### config.mk
export PLATFORM = asap7
export DESIGN_NAME = hamming_secded_pipe
export DESIGN_NICKNAME = d
export VERILOG_FILES = /design/src/rtl/hamming_pkg.sv /design/src/rtl/hamming_syndrome.sv /design/src/rtl/hamming_secded_pipe.sv
export SDC_FILE = /design/constraint.sdc
export NUM_CORES = 1
export LEC_CHECK = 0
export BUFFER_PORTS_ARGS = -buffer_cell BUFx2_ASAP7_75t_R
export CORE_MARGIN = 1.2
export CORE_UTILIZATION = 50
export CORNER = BC
export DETAILED_ROUTE_END_ITERATION = 12
export PLACE_DENSITY = 0.84
export SYNTH_ARGS = -nofsm -noshare
export SYNTH_HDL_FRONTEND = slang
export SYNTH_SLANG_ARGS = --single-unit
### constraint.sdc
# times in ps, capacitances in fF
create_clock -name clk -period 210 [get_ports clk]
set_clock_uncertainty 20 [all_clocks]
set_input_delay 21 -clock clk [delete_from_list [all_inputs] [get_ports clk]]
set_output_delay 21 -clock clk [all_outputs]
set_load 5 [all_outputs]
### src/rtl/hamming_pkg.sv
// Shared SECDED helpers: Hamming geometry derived from the data width,
// plus the per-word mode encoding.
package hamming_pkg;

  localparam logic MODE_ENC = 1'b0;
  localparam logic MODE_DEC = 1'b1;

  // Smallest P with 2^P >= DATA_W + P + 1. Scanning downwards keeps the last (smallest) hit.
  function automatic int calc_p(input int dw);
    int p;
    p = 0;
    for (int k = 7; k >= 1; k--)
      if ((1 << k) >= dw + k + 1) p = k;
    return p;
  endfunction

  function automatic int calc_n(input int dw);
    return dw + calc_p(dw);
  endfunction

  function automatic int calc_cw(input int dw);
    return calc_n(dw) + 1;
  endfunction

endpackage

### src/rtl/hamming_syndrome.sv
// Combinational syndrome (XOR of indices of set Hamming positions 1..N)
// and overall parity of the whole codeword.
module hamming_syndrome
  import hamming_pkg::*;
#(
  parameter int DATA_W = 11,
  localparam int P     = calc_p(DATA_W),
  localparam int N     = calc_n(DATA_W),
  localparam int CW    = calc_cw(DATA_W)
) (
  input  logic [CW-1:0] word_i,
  output logic [P-1:0]  syn_o,
  output logic          par_o
);

  always_comb begin
    syn_o = '0;
    for (int i = 1; i <= N; i++)
      if (word_i[i-1]) syn_o = syn_o ^ P'(i);
    par_o = ^word_i;
  end

endmodule

### src/rtl/hamming_secded_pipe.sv
// Two-stage SECDED encoder/decoder with valid/ready flow control and
// saturating error counters. Mode rides along with each word.
module hamming_secded_pipe
  import hamming_pkg::*;
#(
  parameter int DATA_W = 11,
  parameter int CNT_W  = 16,
  localparam int P     = calc_p(DATA_W),
  localparam int N     = calc_n(DATA_W),
  localparam int CW    = calc_cw(DATA_W)
) (
  input  logic             clk,
  input  logic             rst,
  input  logic             mode,
  input  logic             in_valid,
  output logic             in_ready,
  input  logic [CW-1:0]    in_data,
  output logic             out_valid,
  input  logic             out_ready,
  output logic [CW-1:0]    out_data,
  output logic             out_err_single,
  output logic             out_err_double,
  input  logic             clr_cnt,
  output logic [CNT_W-1:0] cnt_single,
  output logic [CNT_W-1:0] cnt_double
);

  // Data bits fill non-power-of-2 positions in ascending order.
  function automatic logic [CW-1:0] scatter(input logic [DATA_W-1:0] d);
    logic [CW-1:0] w;
    int j;
    w = '0;
    j = 0;
    for (int pos = 1; pos <= N; pos++)
      if ((pos & (pos - 1)) != 0) begin
        w[pos-1] = d[j];
        j++;
      end
    return w;
  endfunction

  function automatic logic [DATA_W-1:0] gather(input logic [CW-1:0] w);
    logic [DATA_W-1:0] d;
    int j;
    d = '0;
    j = 0;
    for (int pos = 1; pos <= N; pos++)
      if ((pos & (pos - 1)) != 0) begin
        d[j] = w[pos-1];
        j++;
      end
    return d;
  endfunction

  logic [2:1]    vld_q;
  logic          s2_adv;
  logic          s1_mode_q;
  logic [CW-1:0] s1_word_q;
  logic [P-1:0]  s1_syn_q;
  logic          s1_par_q;

  logic [CW-1:0] syn_in;
  logic [P-1:0]  syn_c;
  logic          par_c;

  logic [CW-1:0] res_d, fix;
  logic          single_d, double_d;
  logic [CW-1:0] out_data_q;
  logic          single_q, double_q;
  logic [CNT_W-1:0] cnt_s_q, cnt_d_q;

  assign s2_adv   = !vld_q[2] || out_ready;
  assign in_ready = !vld_q[1] || s2_adv;

  // Encode reuses the syndrome unit: with parity slots zeroed, S is the parity vector.
  assign syn_in = (mode == MODE_DEC) ? in_data : scatter(in_data[DATA_W-1:0]);

  hamming_syndrome #(.DATA_W(DATA_W)) u_syn (
    .word_i (syn_in),
    .syn_o  (syn_c),
    .par_o  (par_c)
  );

  always_ff @(posedge clk) begin
    if (rst) begin
      vld_q[1]  <= 1'b0;
      s1_mode_q <= MODE_ENC;
      s1_word_q <= '0;
      s1_syn_q  <= '0;
      s1_par_q  <= 1'b0;
    end else if (in_ready) begin
      vld_q[1] <= in_valid;
      if (in_valid) begin
        s1_mode_q <= mode;
        s1_word_q <= syn_in;
        s1_syn_q  <= syn_c;
        s1_par_q  <= par_c;
      end
    end
  end

  always_comb begin
    fix      = s1_word_q;
    res_d    = '0;
    single_d = 1'b0;
    double_d = 1'b0;
    if (s1_mode_q == MODE_ENC) begin
      for (int k = 0; k < P; k++)
        fix[(1 << k) - 1] = s1_syn_q[k];
      fix[N] = ^fix[N-1:0];
      res_d  = fix;
    end else begin
      if (s1_par_q) begin
        if (s1_syn_q == '0) begin
          single_d = 1'b1;
        end else if (int'(s1_syn_q) <= N) begin
          fix[int'(s1_syn_q) - 1] = ~fix[int'(s1_syn_q) - 1];
          single_d = 1'b1;
        end else begin
          double_d = 1'b1;
        end
      end else if (s1_syn_q != '0) begin
        double_d = 1'b1;
      end
      res_d = CW'(gather(fix));
    end
  end

  always_ff @(posedge clk) begin
    if (rst) begin
      vld_q[2]   <= 1'b0;
      out_data_q <= '0;
      single_q   <= 1'b0;
      double_q   <= 1'b0;
    end else if (s2_adv) begin
      vld_q[2] <= vld_q[1];
      if (vld_q[1]) begin
        out_data_q <= res_d;
        single_q   <= single_d;
        double_q   <= double_d;
      end
    end
  end

  // Clear beats a same-cycle increment.
  always_ff @(posedge clk) begin
    if (rst || clr_cnt) begin
      cnt_s_q <= '0;
      cnt_d_q <= '0;
    end else if (vld_q[2] && out_ready) begin
      if (single_q && cnt_s_q != '1) cnt_s_q <= cnt_s_q + 1'b1;
      if (double_q && cnt_d_q != '1) cnt_d_q <= cnt_d_q + 1'b1;
    end
  end

  assign out_valid      = vld_q[2];
  assign out_data       = out_data_q;
  assign out_err_single = single_q;
  assign out_err_double = double_q;
  assign cnt_single     = cnt_s_q;
  assign cnt_double     = cnt_d_q;

endmodule

### Yosys cells after proc, flatten, opt, wreduce, memory -nomap -nowiden

Cells that the tools add are included.

* register bits after elaboration: 74
* latch bits: 0
* RAM bits: 0
* ROM bits: 0
* bits of input ports: 22
* output and inout bits: 52
* memories kept: 0

* $add $sub $neg: 3
* $mul: 0
* div/mod/pow operators: 0
* magnitude comparators: 2
* eq/ne operators: 2
* shift-type cells: 0
* multiplexer cells: 30
* bitwise operators: 15
* reductions and logical operators: 17

Operator list (number)
* adder 16 x 1 -> 16 bit, second input constant: 2
* 2-to-1 mux 16 bit: 2
* 2-to-1 mux 4 bit: 8
* inequality test 16 bit, second input constant: 2
* 2-to-1 mux 15 bit: 2
* bitwise mux 16 bit: 1
* XOR reduction 16 bit: 1
* XOR reduction 15 bit: 1
* 2-to-1 mux 3 bit: 4
* NOT 2 bit: 6
* NOT 3 bit: 4
* 2-to-1 mux 1 bit: 9
* AND reduction 2 bit: 4
* less-than comparator 5 x 6 -> 1 bit, second input constant: 1
* >= comparator 5 x 1 -> 1 bit, second input constant: 1
* subtractor 4 x 1 -> 5 bit, second input constant: 1
* binary-select mux 1 bit (select 4 bit): 1
* demux 1 bit (select 4 bit): 1
* logical AND 1 bit: 4
* zero test 4 bit: 1
* 2-to-1 mux 2 bit: 2
* NOT 4 bit: 1
* nonzero test 4 bit: 1
* logical OR 1 bit: 3
* 3 further kinds: 6

### Longest topological paths before layout

Gate-level depths: netlist of run 1.

* depth in word-level cells: 27
* gate-level depth with buffers: 10
* depth with buffers taken out: 7

### Hierarchy

From an unflattened synthesis of run 1, not the netlist that was laid out.

* cells, all modules: 509
* area, all modules: 63.860 um^2

Modules (own cells, without submodules)
* hamming_secded_pipe: instances 1, cells each 483, area each 59.516 um^2, sequential area each 21.578 um^2
* hamming_syndrome: instances 1, cells each 26, area each 4.345 um^2, sequential area each 0.000 um^2

### Worst setup path after synthesis of run 1

No wires, ideal clock.

* kind: reg2reg
* from: register vld_q, in the netlist out_valid
* to: register cnt_d_q[9], in the netlist cnt_double[9]
* library setup time: 15.3 ps
* arrival: 212.1 ps
* setup slack: -37.4 ps
* cell stages (with the launch flop): 9
* path buffers: 1
* cells stage by stage: DFFHQNx1 -> INVx1 -> AND3x1 -> OAI21x1 -> OR3x1 -> BUFx6f -> OR4x2 -> XNOR2x1 -> NOR2x2

* word-level cells in the longest chain between the ends: 2

Ends and longest elaborated chain
* start, declared: line hamming_secded_pipe.sv:55 `logic [2:1] vld_q;`
* logical AND 1 bit: line hamming_secded_pipe.sv:150 `end else if (vld_q[2] && out_ready) begin`
* AND reduction 2 bit (no line)
* end signal, assigned: line hamming_secded_pipe.sv:152 `if (double_q && cnt_d_q != '1) cnt_d_q <= cnt_d_q + 1'b1;`
* end, declared: line hamming_secded_pipe.sv:70 `logic [CNT_W-1:0] cnt_s_q, cnt_d_q;`

No other way between the ends.
A chain may end at the register's enable or synchronous reset.

### Worst setup path in the final report of run 1

* from: register s1_syn_q[1]
* to: register out_data_q[8], in the netlist out_data[8]

* word-level cells in the longest chain between the ends: 9
* elaborated cells on any way between the ends: 15

Ends and longest elaborated chain
* start, declared: line hamming_secded_pipe.sv:59 `logic [P-1:0] s1_syn_q;`
* start signal, assigned: line hamming_secded_pipe.sv:96 `s1_syn_q <= syn_c;`
* subtractor 4 x 1 -> 5 bit: line hamming_secded_pipe.sv:117 `fix[int'(s1_syn_q) - 1] = ~fix[int'(s1_syn_q) - 1];`
* less-than comparator 5 x 6 -> 1 bit (not written as such) (tied with other cells): line hamming_secded_pipe.sv:117
* logical AND 1 bit (not written as such) / 2-to-1 mux 1 bit (equally long branches): line hamming_secded_pipe.sv:117
* 2-to-1 mux 1 bit (not written as such): line hamming_secded_pipe.sv:117
* demux 1 bit (select 4 bit) / NOT 1 bit (equally long branches): line hamming_secded_pipe.sv:117
* bitwise mux 16 bit: line hamming_secded_pipe.sv:117
* 2-to-1 mux 15 bit *: line hamming_secded_pipe.sv:114 `if (s1_syn_q == '0) begin`
* 2-to-1 mux 15 bit *: line hamming_secded_pipe.sv:113 `if (s1_par_q) begin`
* 2-to-1 mux 16 bit *: line hamming_secded_pipe.sv:107 `if (s1_mode_q == MODE_ENC) begin`
* end signal, assigned: line hamming_secded_pipe.sv:138 `out_data_q <= res_d;`
* end, declared: line hamming_secded_pipe.sv:68 `logic [CW-1:0] out_data_q;`

Every way passes the cells marked *; elsewhere a longest branch is shown, timed or not. The select of a mux whose other input is x is not followed.

==> impl_results.md, run 1 <==
* Vias in the first global route at ~5300
* # IOs at 74
* Crit Path Category: register to register
* Worst-skew pair later-pin latency at 49 ps
* Worst Reg-to-Reg Cells at 8
* Final core occ at 0.6838
* Top cells by area, synth: DFFHQNx1 (32%), XNOR2x2 (8.4%), AO21x1 (6.4%), OA211x2 (4.9%), INVx1 (4.7%)
* Die height at 13.97 um
* Total CTS buffers at 9
* Final hold violations at 0
* Die X at 13.97 um
* Final Setup Violations at 31
* Final min period at 236.6 ps
* DR iter-0 viols at 87
* Most frequent cells after synthesis: DFFHQNx1 (74), INVx1 (72), AO21x1 (49), XNOR2x2 (35), OR3x1 (30)
* Slew margin rel. at 0.7584
* Clock Pin Slew Worst Setup and Hold Paths at ~18 ps
* Dpl ws at -27.05 ps
* Post-route setup slack at -26.59 ps
* Cell with the most instances after synthesis: DFFHQNx1
* Reg-to-reg endpoint: out_data[8]$_SDFFE_PP0P_
* Mapped Cells at about 540
* DR pass1 iterations at 4
* Post-synthesis cell area at 66.95 sq um
* Synth-to-layout area growth at 33.21%
* DRC at 0
* Ant. Diodes at 0
* Nets at 774
* Maximum VDD drop at 7130 uV
* Grt total ovfl at 0
* Crit end category: register
* Global-route wire length before repair at 2.428 mm
* Post-DR wirelength/cell at 1.781 um
* Placed insts at 780
* Max-cap violations at 0
* Share of layout cells above drive strength 1 at 0.5429
* WHS Endpoint: s1_word_q[5]$_SDFFE_PP0P_
* Clock tree from TritonCTS: done
* Final instance count without filler cells at approximately 840
* Maximum level of the CTS H-tree at 3
* Seq. cell area at 21.59 sq um
* Distinct cells, synth at 36
* Yosys reg bits at between 70 and 80
* Ys flop type: DFFHQNx1
* Min-delay worst type: primary input to register
* Worst slew pin tran at 77.32 ps
* Area occupied by multi-input gates at 40.46 sq um
* Crit-path max FO at 9
* FFs w/ async S/R, synth at 0
* Sequential area share after synthesis at 0.3223
* # clock sinks at 74
* Leak at 68.33 nW
* Hold WS at 3.124 ps
* Standard-cell row count at 42
* Placed cell areas at 82.80 sq um
* DP HPWL at roughly 1.1 mm
* R2R Path Start: s1_syn_q[1]$_SDFFE_PP0P_
* Status: finished, violations left
* Syn avg cell area at 0.1233 sq um
* Arrival time worst endpoint at 252 ps
* Req. time, crit path at 225 ps
* WL final at 1.498 mm
* Crit share post-route at 1.127
* Hold path start: in_data[5]
* Root Driver: BUFx4
* Fin Setup TNS at -450.0 ps
* Pins over their slew limit at 0
* Pwr Total at ~1.5 mW
* Largest net degree at the start of global routing at 27
* Core area at 130.4 sq um
* Die footprint at 195.2 sq um
* Port bufs at 73
* Fmax at 4227 MHz
* PD cells at 17280 nW/um^2
* Detail Route Antenna Nets at 0
* Syn nets at 565
* Final GP Congestion at approximately 0.57
* Routed vias/inst at 6.749
* DR vias at roughly 5700
* RSZ-0062 raised after global routing: yes
* Post-route cell area at 89.19 sq um
* Top-area cell type share of the netlist area at 0.3223
* GRT Util Overall at 0.09341
* Setup slack, reg-to-reg at -27 ps
* Fillers at 574
* Critical Path Start Type: register
* Ys Warns at 1
* Max Buffers Root-to-Sink at 2
* Area leader, netlist: DFFHQNx1
* Failing checks: setup timing
* Initial core utilization at 0.5133
* Worst hold stages at 4
area by class of cell:
type / instances / share of cell area
sequential: 74 / 0.2421
tap: 84 / 0.02746
inverter: 74 / 0.03793
timing repair buffer: 228 / 0.2161
clock buffer: 12 / 0.01864
multi-input combinational: 365 / 0.4537
clock inverter: 4 / 0.004087
layer usage:
layer	vias up	track usage	wire length [um]
M1	2267	-	-
M2	2985	0.2036	541
M3	372	0.1956	768
M4	52	0.02766	151
M5	0	0.02445	38
M6	0	0	0
M7	-	0	0
critical path, stage by stage, from the launching register on:
cell and delay, ps:
DFFHQNx1 45, BUFx6f 20, BUFx3 16, OA21x2 17
OR3x1 19, OA211x2 27, OA22x2 26, AND5x2 20
OAI22x1 10
where the power goes:
group / internal, mW / switching, mW
clock network: 0.217 / 0.205
registers: 0.561 / 0.0216
logic: 0.306 / 0.231
total: 1.08 / 0.458
state kept, by name, indices dropped and copies added, names as in the netlist:
name,cells
s1_par_q,1
cnt_double,16
s1_mode_q,1
s1_syn_q,4
vld_q,1
out_err_double,1
out_err_single,1
out_valid,1
out_data,16
s1_word_q,16
cnt_single,16
cell families after synthesis:
kind of cell,count (synthesis),synth area share
AO/OA/AOI/OAI,129,0.2047
XOR/XNOR,54,0.1298
buffers and inverters,106,0.08733
flip-flops,74,0.3223
AND/OR/NAND/NOR,180,0.2559
how the worst max path moves through the flow:
stage,start,to,slack [ps],cells past startpoint
2_1_floorplan,out_valid$_SDFFE_PP0P_,cnt_double[9]$_SDFFE_PP0P_,-30,8
3_5_place_dp,s1_syn_q[0]$_SDFFE_PP0P_,out_data[6]$_SDFFE_PP0P_,-27,8
6_report,s1_syn_q[1]$_SDFFE_PP0P_,out_data[8]$_SDFFE_PP0P_,-27,8
4_1_cts,s1_syn_q[1]$_SDFFE_PP0P_,out_data[8]$_SDFFE_PP0P_,-22,8
5_1_grt,s1_syn_q[1]$_SDFFE_PP0P_,out_data[8]$_SDFFE_PP0P_,-29,8
3_3_place_gp,s1_syn_q[0]$_SDFFE_PP0P_,out_data[6]$_SDFFE_PP0P_,-25,8
timing repair:
item	4_1_cts	5_1_grt
gates cloned	1	1
setup buffers	16	8
resized for setup	7	4
hold buffers	19	1
endpoints found under the setup margin	32	48
pin swaps	27	20
endpoints found under the hold margin	28	1
placed cells by master (no fill, tap or decap), types with 21 or more instances in the layout:
| master | count |
|---|---|
| BUFx3 | 124 |
| BUFx2 | 93 |
| DFFHQNx1 | 73 |
| INVx1 | 66 |
| AO21x1 | 47 |
| XNOR2x2 | 35 |
| OR3x1 | 29 |
| OA211x2 | 28 |
| NAND2x1 | 26 |
| AND3x1 | 26 |
| AND2x2 | 23 |
| OA21x2 | 21 |
No activity file was read; power rests on OpenSTA's default activity.
==> inputs of run 2 (changes only) <==
--- a/config.mk
+++ b/config.mk
@@ -8,2 +8,3 @@
 export BUFFER_PORTS_ARGS = -buffer_cell BUFx2_ASAP7_75t_R
+export CORE_ASPECT_RATIO = 0.6
 export CORE_MARGIN = 1.2
@@ -12,3 +13,3 @@
 export DETAILED_ROUTE_END_ITERATION = 12
-export PLACE_DENSITY = 0.84
+export PLACE_DENSITY = 0.82
 export SYNTH_ARGS = -nofsm -noshare
==> constraint.sdc (replaced) <==
# times in ps, capacitances in fF
create_clock -name clk -period 290 [get_ports clk]
set_clock_uncertainty 20 [all_clocks]
set_input_delay 0 -clock clk [delete_from_list [all_inputs] [get_ports clk]]
set_output_delay 0 -clock clk [all_outputs]
set_load 5 [all_outputs]
==> run 2 against run 1 <==
Compared with the run above:
- the run now ends clean
- global-route usage down 0.28 points
- design area down 11%
- via count down 4.8%
- combinational power down 37%
- sequential share of layout area up 2.9 points
- largest cell class unchanged
- utilization down 6.4 points
- routed wire length down 2.4%
==> impl_results.md, run 2 (synthesized netlist as in run 1, its figures left out) <==
* Req. time, crit path at 310 ps (+85 ps)
* Crit share post-route at 0.8989 (-0.2278)
* Max-cap violations at 0 (unchanged)
* Share of layout cells above drive strength 1 at 0.4699 (-0.07304)
* Global-route wire length before repair at 2.344 mm (-3.5%)
* Post-DR wirelength/cell at 1.962 um (+10%)
* R2R Path Start: cnt_double[7]$_SDFFE_PP0P_
* RSZ-0062 raised after global routing: no
* Ant. Diodes at 0 (unchanged)
* Commonest cells after routing, fill and taps aside: BUFx2 (144), DFFHQNx1 (74), INVx1 (72)
* Die height at 11.36 um (-19%)
* Final hold violations at 0 (unchanged)
* GRT Util Overall at 0.09061 (-0.002791)
* DR WL M3 at 631 um (-18%)
* Routed vias/inst at 7.254 (+7.5%)
* Port bufs at 73 (unchanged)
* Critical Path Source: cnt_double[7]$_SDFFE_PP0P_
* Fillers at 683 (+19%)
* Max Buffers Root-to-Sink at 2 (unchanged)
* Total CTS buffers at 9 (unchanged)
* Leak at 53.11 nW (-22%)
* Core area at 128.3 sq um (-1.6%)
* DP HPWL at 1.081 mm (-2.2%)
* # clock sinks at 74 (unchanged)
* Crit-path max FO at 8 (-1)
* DR pass1 iterations at 4 (unchanged)
* Final Setup Violations at 0 (-100%)
* Vias in the first global route at 4965 (-5.9%)
* Critical Path, Cell by Cell: OR5x1 > OR4x1 > OAI21x1 > OR3x1 > OR3x4 > AND3x1
* DRC at 0 (unchanged)
* Switching Share at 0.3174 (+0.02032)
* DR iter-0 viols at 88 (+1.1%)
* Pins over their slew limit at 0 (unchanged)
* Detail Route Antenna Nets at 0 (unchanged)
* Arrival time worst endpoint at 280 ps (+29 ps)
* Die footprint at 197.0 sq um (+0.93%)
* Clock Pin Slew Worst Setup and Hold Paths at 21 ps (+3 ps)
* Post-route setup slack at 29.33 ps (+55.92 ps)
* M2 Wirelength at 616 um (+14%)
* Slew margin rel. at 0.5576 (-0.2008)
* Fmax at 3836 MHz (-9.2%)
* Critical Path Start Type: register
* Die X at 17.34 um (+24%)
* M4 Wirelength at 168 um (+11%)
* CP peak stage delay at 52 ps (+7 ps)
* Sequential Power Share at 0.413 (+0.035)
* Clock Power Share at 0.262 (-0.012)
* Gate power share at 0.325 (-0.023)
* PD cells at 13030 nW/um^2 (-25%)
* Clock tree from TritonCTS: done
* Nets at 698 (-9.8%)
* Status: finished, final reports clean
* Hold WS at 2.591 ps (-0.5331 ps)
* Final GP Congestion at 0.5876 (+2.9%)
* M3 usage at 0.1656 (-0.02998)
* # IOs at 74 (unchanged)
* Slowest cell on the critical path: DFFHQNx1
* Grt total ovfl at 0 (unchanged)
* GR Layer Usage M2 at 0.2230 (+0.01945)
* Initial core utilization at 0.5218 (+0.008517)
* Maximum VDD drop at 3476 uV (-51%)
* Standard-cell row count at 32 (-24%)
* Worst slew pin tran at 141.6 ps (+64.24 ps)
* Worst-skew pair later-pin latency at 49 ps (about the same)
* WL final at 1.462 mm (-2.4%)
* Root Driver: BUFx4
* Largest net degree at the start of global routing at 30 (+11%)
* Worst path top cell family by delay: simple AND/OR/NAND/NOR gates
* Dpl ws at 25.37 ps (+52.42 ps)
* Min-delay worst type: primary input to register
* M4 GRT Util at 0.03209 (+0.004428)
* DR vias at 5404 (-4.8%)
* P_int at 707.5 uW (-35%)
* Crit Path Category: register to register
* Commonest non-fill, non-tap cell in the layout: BUFx2
* Final min period at 260.7 ps (+24.08 ps)
* Hold path start: in_data[8]
* GRT Max-Usage Layer: M2
* Synth-to-layout area growth at 18.84%
* Fin Setup TNS at 0 ps (+450.0 ps)
* Maximum level of the CTS H-tree at 3 (unchanged)
* Crit end category: register
* Worst path bufs/invs at 0 (-2)
* Net switching power of the design at 329.0 uW (-28%)
==> run 2: changes by cell type in the layout (fill, tap and decap cells not counted), sizes merged <==
cell / previous run / this run
INV: 78 / 79
OR3: 37 / 36
BUF: 240 / 164
OA22: 2 / 1
CKINVDC: 0 / 1
==> run 2: final timing paths <==
path	endpoint	slack [ps]	cells past startpoint
worst max-delay path	cnt_double[10]$_SDFFE_PP0P_	29	6
worst min-delay path	s1_word_q[12]$_SDFFE_PP0P_	3	5
worst max register to register	cnt_double[10]$_SDFFE_PP0P_	29	6
worst min register to register	cnt_single[11]$_SDFFE_PP0P_	19	1
==> run 2: area by class of cell <==
class,count,area (sq um),share of cell area
Clock inverter,6,0.7873,0.009896
Clock buffer,10,1.152,0.01448
Multi-Input combinational cell,363,39.53,0.4968
Sequential cell,74,21.58,0.2712
Timing Repair Buffer,154,11.37,0.1429
Inverter,74,3.281,0.04123
Tap cell,64,1.866,0.02346
==> run 2: stage by stage <==
stage,utilization,instances,area [sq um],total power [mW]
2_1_floorplan,-,543,66.95,0.7242
3_3_place_gp,0.5647,658,72.45,0.7519
3_5_place_dp,0.5647,658,72.45,0.7551
4_1_cts,0.6201,745,79.56,1.035
5_1_grt,0.6201,745,79.56,1.061
6_report,0.6201,745,79.56,1.037
==> run 2: worst reg2reg max path, stage delays in order (launching register included) <==
cell      delay (ps)
DFFHQNx1          52
OR5x1             40
OR4x1             34
OAI21x1           25
OR3x1             37
OR3x4             27
AND3x1            17
==> run 2: power groups by stage <==
stage	sequential [mW]	clock, mW	combinational (mW)
after detailed placement	0.442	0	0.313
final	0.428	0.272	0.337
after floorplan	0.434	0	0.290
after CTS	0.428	0.273	0.335
after global routing	0.429	0.283	0.349
after global placement	0.442	0	0.310
==> run 2: timing repair <==
item,in CTS,in global routing
hold buffers,71,0
setup buffers,0,0
endpoints found under the hold margin,63,0
resized for setup,0,0
==> run 2: metal layers <==
metal	vias up	part of all wire
M5	0	0.031
M1	2110	-
M2	2831	0.42
M3	409	0.43
M6	0	0
M4	54	0.11
M7	-	0
